[config.mk]
export PLATFORM = asap7
export DESIGN_NAME = down_timer_8b
export DESIGN_NICKNAME = d
export VERILOG_FILES = /design/src/rtl/down_timer_8b.sv
export SDC_FILE = /design/constraint.sdc
export NUM_CORES = 1
export LEC_CHECK = 0
export ABC_AREA = 1
export BUFFER_PORTS_ARGS = -buffer_cell BUFx2_ASAP7_75t_R
export CAP_MARGIN = 20
export CORE_MARGIN = 1.5
export CORE_UTILIZATION = 47
export CORNER = TC
export CTS_BUF_LIST = BUFx4_ASAP7_75t_R BUFx8_ASAP7_75t_R
export DETAILED_ROUTE_END_ITERATION = 7
export PLACE_DENSITY_LB_ADDON = 0.25
export SYNTH_ARGS = -nofsm -noshare
export SYNTH_HDL_FRONTEND = slang
export SYNTH_SLANG_ARGS = --single-unit
[constraint.sdc]
# times in ps, capacitances in fF
create_clock -name clk -period 550 [get_ports clk]
set_clock_uncertainty 10 [all_clocks]
set_input_delay 27.5 -clock clk [delete_from_list [all_inputs] [get_ports clk]]
set_output_delay 27.5 -clock clk [all_outputs]
set_load 2 [all_outputs]
[src/rtl/down_timer_8b.sv]
// Loadable down-counting timer with one-shot or auto-reload operation,
// a one-cycle done pulse on expiry and a saturating expiry tally.
module down_timer_8b #(
    parameter int unsigned WIDTH   = 8,
    parameter int unsigned TALLY_W = 8
) (
    input  logic               clk,
    input  logic               rst,
    input  logic [WIDTH-1:0]   load_val,
    input  logic               start,
    input  logic               stop,
    input  logic               en,
    input  logic               periodic,
    output logic [WIDTH-1:0]   count,
    output logic               busy,
    output logic               done,
    output logic [TALLY_W-1:0] tally
);

    typedef enum logic {
        IDLE,
        RUN
    } state_e;

    localparam logic [WIDTH-1:0]   COUNT_ONE = WIDTH'(1);
    localparam logic [TALLY_W-1:0] TALLY_ONE = TALLY_W'(1);

    state_e             state_q,  state_d;
    logic [WIDTH-1:0]   count_q,  count_d;
    logic [WIDTH-1:0]   reload_q, reload_d;
    logic               mode_q,   mode_d;
    logic               busy_q,   busy_d;
    logic               done_q,   done_d;
    logic [TALLY_W-1:0] tally_q,  tally_d;

    always_comb begin
        state_d  = state_q;
        count_d  = count_q;
        reload_d = reload_q;
        mode_d   = mode_q;
        busy_d   = busy_q;
        done_d   = 1'b0;
        tally_d  = tally_q;

        // stop outranks start in both states; in IDLE it simply leaves everything untouched
        if (stop) begin
            if (state_q == RUN) begin
                state_d = IDLE;
                busy_d  = 1'b0;
            end
        end else if (start) begin
            if (load_val != '0) begin
                count_d  = load_val;
                reload_d = load_val;
                mode_d   = periodic;
                tally_d  = '0;
                state_d  = RUN;
                busy_d   = 1'b1;
            end else begin
                count_d  = '0;
                done_d   = 1'b1;
                tally_d  = TALLY_ONE;
                state_d  = IDLE;
                busy_d   = 1'b0;
            end
        end else if (state_q == RUN && en) begin
            if (count_q == COUNT_ONE) begin
                done_d  = 1'b1;
                tally_d = (tally_q != '1) ? tally_q + TALLY_ONE : tally_q;
                if (mode_q) begin
                    count_d = reload_q;
                end else begin
                    count_d = '0;
                    state_d = IDLE;
                    busy_d  = 1'b0;
                end
            end else if (count_q > COUNT_ONE) begin
                count_d = count_q - COUNT_ONE;
            end
        end
    end

    always_ff @(posedge clk or negedge rst) begin
        if (!rst) begin
            state_q  <= IDLE;
            count_q  <= '0;
            reload_q <= '0;
            mode_q   <= 1'b0;
            busy_q   <= 1'b0;
            done_q   <= 1'b0;
            tally_q  <= '0;
        end else begin
            state_q  <= state_d;
            count_q  <= count_d;
            reload_q <= reload_d;
            mode_q   <= mode_d;
            busy_q   <= busy_d;
            done_q   <= done_d;
            tally_q  <= tally_d;
        end
    end

    assign count = count_q;
    assign busy  = busy_q;
    assign done  = done_q;
    assign tally = tally_q;

endmodule

[After elaboration in Yosys (flattened, before gate mapping)]
Cells that the tools add are included.
Operators by class
  magnitude comparators: 1
  reduce and logical (&&, ||, !) cells: 13
  bitwise gates (word level): 1
  equality and inequality tests: 4
  muxes and demuxes: 24
  $add $sub $neg: 2
Operators with widths (number)
  $mux 8: 10
  $mux 1: 14
  $reduce_and 3->1: 3
  $reduce_bool 3->1: 3
  $add 8x1->8 const B: 1
  $eq 8x1->1 const B: 1
  $gt 8x1->1 const B: 1
  $ne 8x8->1 const B: 1
  $reduce_and 4->1: 2
  $reduce_bool 8->1: 1
  $sub 8x1->8 const B: 1
  $reduce_bool 2->1: 3
  $ne 3x3->1 const B: 1
  $ne 2x1->1 const B: 1
  $logic_and 1x1->1: 1
  $not 1->1: 1
Storage, ports and cells
  flip-flop bits (word level): 28
  output and inout bits: 18

[Longest topological paths before layout]
Gate-level depths: netlist of run 1.
  word-level depth: 5
  depth in mapped cells: 9

[Least setup slack after synthesis of run 1]
No wires, ideal clock.
  kind: register -> register
  from: register count_q[0] (netlist: count[0])
  to: register tally_q[0] (netlist: tally[0])
  stages on the path, launching flop included: 9
  buffers on the path: 0
  arrival time: 228.8 ps
  library setup time: 23.5 ps
  path slack: 287.7 ps
  cell sequence: DFFASRHQNx1 INVx4 NAND2x2 NOR2x2 NAND2x2 NAND2x1 OAI21x1 OAI21x1 NAND2x1
Between the ends
  word-level cells in the longest chain between the ends: 3
RTL lines
  start: declaration: RTL line 29  | logic [WIDTH-1:0] count_q, count_d;
  start signal: assignment: RTL line 94  | count_q <= count_d;
  $eq 8x1->1: RTL line 67  | if (count_q == COUNT_ONE) begin
  $reduce_bool 2->1 (no line)
  $reduce_and 4->1 (no line)
  end signal: assignment: RTL line 99  | tally_q <= tally_d;
  end: declaration: RTL line 34  | logic [TALLY_W-1:0] tally_q, tally_d;
Every way passes these cells.
A chain may end at the register's enable or synchronous reset.

[Final worst setup path of run 1]
  from: register state_q
  to: register count_q[4] (netlist: count[4])
Between the ends
  word-level cells in the longest chain between the ends: 3
RTL lines
  start: declaration: RTL line 28  | state_e state_q, state_d;
  start signal: assignment: RTL line 93  | state_q <= state_d;
  $logic_and 1x1->1: RTL line 66  | end else if (state_q == RUN && en) begin
  $reduce_bool 2->1 (no line)
  $reduce_and 3->1 (no line)
Every way passes these cells.

==> flow_metrics.tcl, run 1 <==
set metrics [dict create \
    drt_iter0_drc 27 \
    placed_area_sq_um 35.4 \
    root_buffer "BUFx4" \
    nets 316 \
    hold_path_class "in -> reg" \
    cpPeakStageDelay_ps 101 \
    cpMaxStageDelayCell "AOI21x1" \
    crit_arrival_ps 363 \
    htreeDepth 1 \
    power.density_nw_per_um2 5340 \
    grt_pass1_wl_um 926 \
    final_common_cell "BUFx2" \
    hold_slack_ps 1.01 \
    synth_cell_type_count 29 \
    min_period_ps 336 \
    critPathKind "reg -> reg" \
    clk_latency_ps 55 \
    hpwl_um 436 \
    viasPerCell 5.86 \
    crit_chain "INVx2, NAND2x2, AO21x1, AOI21x1, OAI21x1, OAI21x1" \
    avgSynthCellArea_sq_um 0.133 \
    route.detailed.wl_per_inst_um 1.53 \
    numClockSinks 28 \
    antenna_left 0 \
    seqCellArea_sq_um 10.6 \
    slew_headroom_pct 47.2 \
    worst-path-max-fanout 9 \
    drc 0 \
    die_x_um 11.1 \
    gp_congestion 0.540 \
    syn_inst 232 \
    grt_pass1_vias 2020 \
    dp_cells 343 \
    post-route-period-util_pct 61.0 \
    cp.required_ps 577 \
    die_h_um 11.1 \
    peakVddDrop_v 0.00136 \
    worstMarginPinSlew_ps 169 \
    clkSlewWorstSetupHoldPaths_ps 28 \
    die_area_sq_um 123 \
    final_cell_mix "43 x BUFx2, 38 x NAND2x1, 32 x OAI21x1, 28 x DFFASRHQNx1, 28 x TIEHIx1" \
    post-cts-setup-buffers 0 \
    gr-total-overflow 0 \
    coreArea_sq_um 63.0 \
    grt_usage_pct 5.72 \
    rows 29 \
    endpoint_kind "flip-flop" \
    p_leak_nw 23.6 \
    netlist_area_sq_um 30.8 \
    final_design_area_no_fill_sq_um 36.6 \
    final-hold-violation-count 0 \
    max_freq_mhz 2980 \
    num_vias 2097 \
    maxCapViolCount 0 \
    cts_buffers 3 \
    seq_area_frac_synth_pct 34.4 \
    area_delta_synth_final_pct 18.6 \
    ys_ff_latch 28 \
    grt_max_degree 29 \
    cts_tree "done" \
    final_cell_count_no_fill 358 \
    start_util_pct 48.9 \
    wl_um 547 \
    rsz0062_at_grt "false" \
    io_buffers 31 \
    clock_path_buffers 2 \
    setup-violations-final 0 \
    drv_slew 0 \
    ys_warn_count 1 \
    cpMostUsedCell "OAI21x1" \
    antenna_cells 0 \
    fillCellCount 386 \
    dr.pass1.iters 2 \
    drive_gt1_share_pct 32.3 \
    boundaryPins 32 \
    outcome "finished clean" \
    cts_resized 0 \
    multiInputGateArea_sq_um 17.8 \
    crit_path_start_kind "flip-flop" \
    hold_buffers 12 \
    totalNegativeSetupSlack_ps 0 \
]
[synth_stat cells]
cell type | count | area, sq um
AND2x2 | 6 | 0.525
DFFASRHQNx1 | 28 | 10.6
TIEHIx1 | 1 | 0.0437
AND2x4 | 1 | 0.146
AND4x1 | 1 | 0.102
AO22x1 | 1 | 0.131
NAND2x1 | 38 | 3.32
BUFx3 | 1 | 0.0875
AOI211x1 | 1 | 0.175
OAI21x1 | 32 | 3.73
INVx5 | 1 | 0.102
NOR2x1 | 27 | 2.36
AND3x1 | 5 | 0.437
OA21x2 | 6 | 0.612
INVx1 | 20 | 0.875
NOR2x2 | 9 | 1.31
INVx4 | 1 | 0.0875
AOI21x1 | 4 | 0.467
NAND3x1 | 3 | 0.481
XOR2x2 | 3 | 0.481
INVx11 | 1 | 0.190
AO21x1 | 13 | 1.14
INVx2 | 7 | 0.408
BUFx2 | 3 | 0.219
NAND2x2 | 14 | 2.04
BUFx10 | 1 | 0.204
BUFx6f | 1 | 0.146
NOR3x1 | 2 | 0.321
INVx3 | 1 | 0.0729
[flip-flops by register name, summed over array words and instances, names as in the netlist]
name / flops
busy: 1
count: 8
done: 1
mode_q: 1
reload_q: 8
state_q: 1
tally: 8
[stage by stage]
stage	total power, mW	utilization [%]	setup WS, ps
2_1_floorplan	0.151	-	288
3_3_place_gp	0.168	56.2	215
3_5_place_dp	0.169	56.2	211
4_1_cts	0.197	58.1	213
5_1_grt	0.204	58.1	200
6_report	0.195	58.1	214
[final timing paths]
check | from | end | slack [ps] | cells after the start
max | state_q | count[4] | 214 | 6
min | load_val[1] | reload_q[1] | 1 | 3
max reg2reg | state_q | count[4] | 214 | 6
min reg2reg | busy | busy | 55 | 3
max in group asynchronous | rst | done | 487 | 3
min in group asynchronous | rst | reload_q[1] | 4 | 3
[per-layer routing]
metal	routed length (um)	up-vias	GRT usage [%]
M1	-	837	-
M2	231	1149	13.4
M3	258	91	11.2
M4	38	20	1.40
M5	18	0	1.69
M6	0	0	0
M7	0	-	0
[power by group]
group	internal, mW	total (mW)	switching (mW)	leakage (nW)
logic	0.0373	0.0929	0.0555	18.7
registers	0.0606	0.0749	0.0143	4.62
clock network	0.0101	0.0275	0.0175	0.358
total	0.108	0.195	0.0873	23.6
[area by class of cell]
| cell class | count | area share [%] |
|---|---|---|
| Clock buffer | 3 | 0.837 |
| Multi-Input combinational cell | 166 | 48.6 |
| Timing Repair Buffer | 44 | 8.81 |
| Sequential cell | 28 | 29.0 |
| Tap cell | 58 | 4.62 |
| Tie cell | 28 | 3.35 |
| Inverter | 31 | 4.74 |
[kinds of logic after synthesis]
family | after synthesis | share of synthesized area, %
flops | 28 | 34.4
compound gates | 57 | 20.3
xor+xnor | 3 | 1.56
other cells | 1 | 0.142
simple gates | 106 | 35.8
buf+inv | 37 | 7.75
[worst max-delay path, delay by kind of cell (launching register included)]
family	cells	cell delay, ps
flip-flops	1	67
buffers and inverters	1	17
AND/OR/NAND/NOR	1	12
AO/OA/AOI/OAI	4	209
Note: power is estimated with default switching activity, not from simulation.
==> run 2: changes to the inputs <==
Settings changed: ABC_AREA 1 to 0.
Clock period 550 ps to 330 ps, I/O delays scaled along.
==> run 2 against run 1 <==
  * Critical path type unchanged
  * Power rose by 20%
  * Routed wire length rose by 2.7%
  * First-iteration DRC count rose by 89%
  * The run now ends with negative hold slack unresolved
  * Combinational power fell by 8.1%
  * Clock power rose by 66%
==> flow_metrics.tcl, run 2 <==
set metrics [dict create \
    power.density_nw_per_um2 7330 \
    gp_congestion 0.505 \
    yosysMostFrequentCell "INVx1" \
    clk_latency_ps 55 \
    netlist_area_sq_um 25.3 \
    crit_chain "AND4x2, AND4x2, AND3x1, AOI211x1, OR3x2" \
    die_x_um 10.3 \
    ys_ff_latch 28 \
    final_cell_count_no_fill 324 \
    final_cell_mix "49 x BUFx2, 32 x INVx1, 28 x DFFASRHQNx1, 28 x TIEHIx1, 23 x AO21x1" \
    synth_top_area_share_pct 41.9 \
    io_buffers 31 \
    crit_family "simple AND/OR/NAND/NOR gates" \
    timing.final.ws_setup_ps 24.6 \
    final_design_area_no_fill_sq_um 31.8 \
    crit_arrival_ps 346 \
    boundaryPins 32 \
    area_delta_synth_final_pct 25.7 \
    grt_pass1_vias 1889 \
    grt_usage_pct 6.41 \
    seq_area_frac_synth_pct 41.9 \
    fillCellCount 303 \
    endpoint_kind "flip-flop" \
    viasPerCell 6.60 \
    grt_pass1_wl_um 909 \
    cpPeakStageDelay_ps 73 \
    worstMarginPinSlew_ps 127 \
    hpwl_um 412 \
    cp.required_ps 371 \
    placed_area_sq_um 30.2 \
    synth_cell_type_count 32 \
    ys_warn_count 1 \
    die_area_sq_um 107 \
    post-route-period-util_pct 92.5 \
    synth_common_cells "32 x INVx1, 28 x DFFASRHQNx1, 23 x AO21x1, 14 x AND3x1, 13 x AND2x2" \
    outcome "complete, but fails checks" \
    max_freq_mhz 3270 \
    antenna_cells 0 \
    cpMaxStageDelayCell "DFFASRHQNx1" \
    worst-path-max-fanout 7 \
    rsz0062_at_grt "false" \
    slew_headroom_pct 60.4 \
    route.detailed.wl_per_inst_um 1.73 \
    syn_inst 194 \
    maxCapViolCount 0 \
    dr.pass1.iters 4 \
    num_vias 2138 \
    cts_buffers 3 \
    rows 26 \
    avgSynthCellArea_sq_um 0.131 \
    drt_iter0_drc 51 \
    ys_dominant_reg_cell "DFFASRHQNx1" \
    cp_num_buf_inv 0 \
    setup-violations-final 0 \
    crit_path_start_kind "flip-flop" \
    cts_resized 0 \
    numClockSinks 28 \
    htreeDepth 1 \
    fin_util_pct 62.2 \
    place_ws_ps 31.7 \
    clkSlewWorstSetupHoldPaths_ps 28 \
    nets 288 \
    start_util_pct 49.5 \
    violations "negative hold slack" \
    finalPower_mw 0.234 \
    drive_gt1_share_pct 33.1 \
    drv_slew 0 \
    gr-total-overflow 0 \
    coreArea_sq_um 51.2 \
    root_buffer "BUFx4" \
    final_common_cell "BUFx2" \
    drc 0 \
    final-hold-violation-count 6 \
    hold_slack_ps -3.58 \
    critPathKind "reg -> reg" \
    yosys.area.top_type "DFFASRHQNx1" \
    clock_path_buffers 2 \
    die_h_um 10.3 \
    wl_um 562 \
    totalNegativeSetupSlack_ps 0 \
    min_period_ps 305 \
    cpMostUsedCell "AND4x2" \
    post-cts-setup-buffers 0 \
    peakVddDrop_v 0.00204 \
    p_leak_nw 21.5 \
    dp_cells 303 \
    grt_max_degree 29 \
    synthArstFlopShare_pct 100 \
    hold_path_class "in -> async" \
    synth_area_leaders "DFFASRHQNx1 42%, AO21x1 7.9%, INVx1 5.5%" \
    cts_tree "done" \
    antenna_left 0 \
]
run 2: cells by family after synthesis:
logic type | after synthesis | share of synthesized area (%)
AOI/OAI and AO/OA | 55 | 23.9
xor gates and xnor gates | 1 | 0.633
buffers and inverters | 41 | 8.41
DFF | 28 | 41.9
other | 1 | 0.173
and+or+nand+nor | 68 | 25.0
run 2: cell type report:
cell class	instances	area (sq um)	share of cell area (%)
Clock buffer	3	0.306	0.962
Inverter	33	1.46	4.58
Multi-Input combinational cell	124	12.5	39.4
Sequential cell	28	10.6	33.3
Tap cell	52	1.52	4.76
Tie cell	28	1.22	3.85
Timing Repair Buffer	56	4.18	13.1
run 2: final timing paths:
kind	slack, ps	depth (start not counted)	to	startpoint
max	25	5	tally[3]	count[5]
min	-4	3	reload_q[6]	rst
max reg2reg	25	5	tally[3]	count[5]
min reg2reg	58	2	busy	busy
max in group asynchronous	282	3	reload_q[7]	rst
min in group clk	2	4	reload_q[7]	load_val[7]
run 2: repair_timing:
item | 4_1_cts | 5_1_grt
hold endpoints to repair | 46 | 0
hold buffers | 18 | 0
endpoints found under the setup margin | 0 | 0
run 2: power by group:
group          switching, mW  internal, mW
combinational         0.0444        0.0409
clock                 0.0288        0.0168
sequential            0.0111        0.0914
total                 0.0844         0.149
run 2: per-layer routing:
metal / track usage, % / vias to the layer above / routed length (um)
M4: 1.30 / 26 / 52
M3: 12.2 / 129 / 267
M2: 15.7 / 1179 / 223
M6: 0 / 0 / 0
M5: 1.96 / 0 / 19
M1: - / 804 / -
M7: 0 / - / 0
run 2: tightest hold or removal path, cell delays in order:
cell	delay, ps
BUFx2	13
BUFx2	15
BUFx2	56
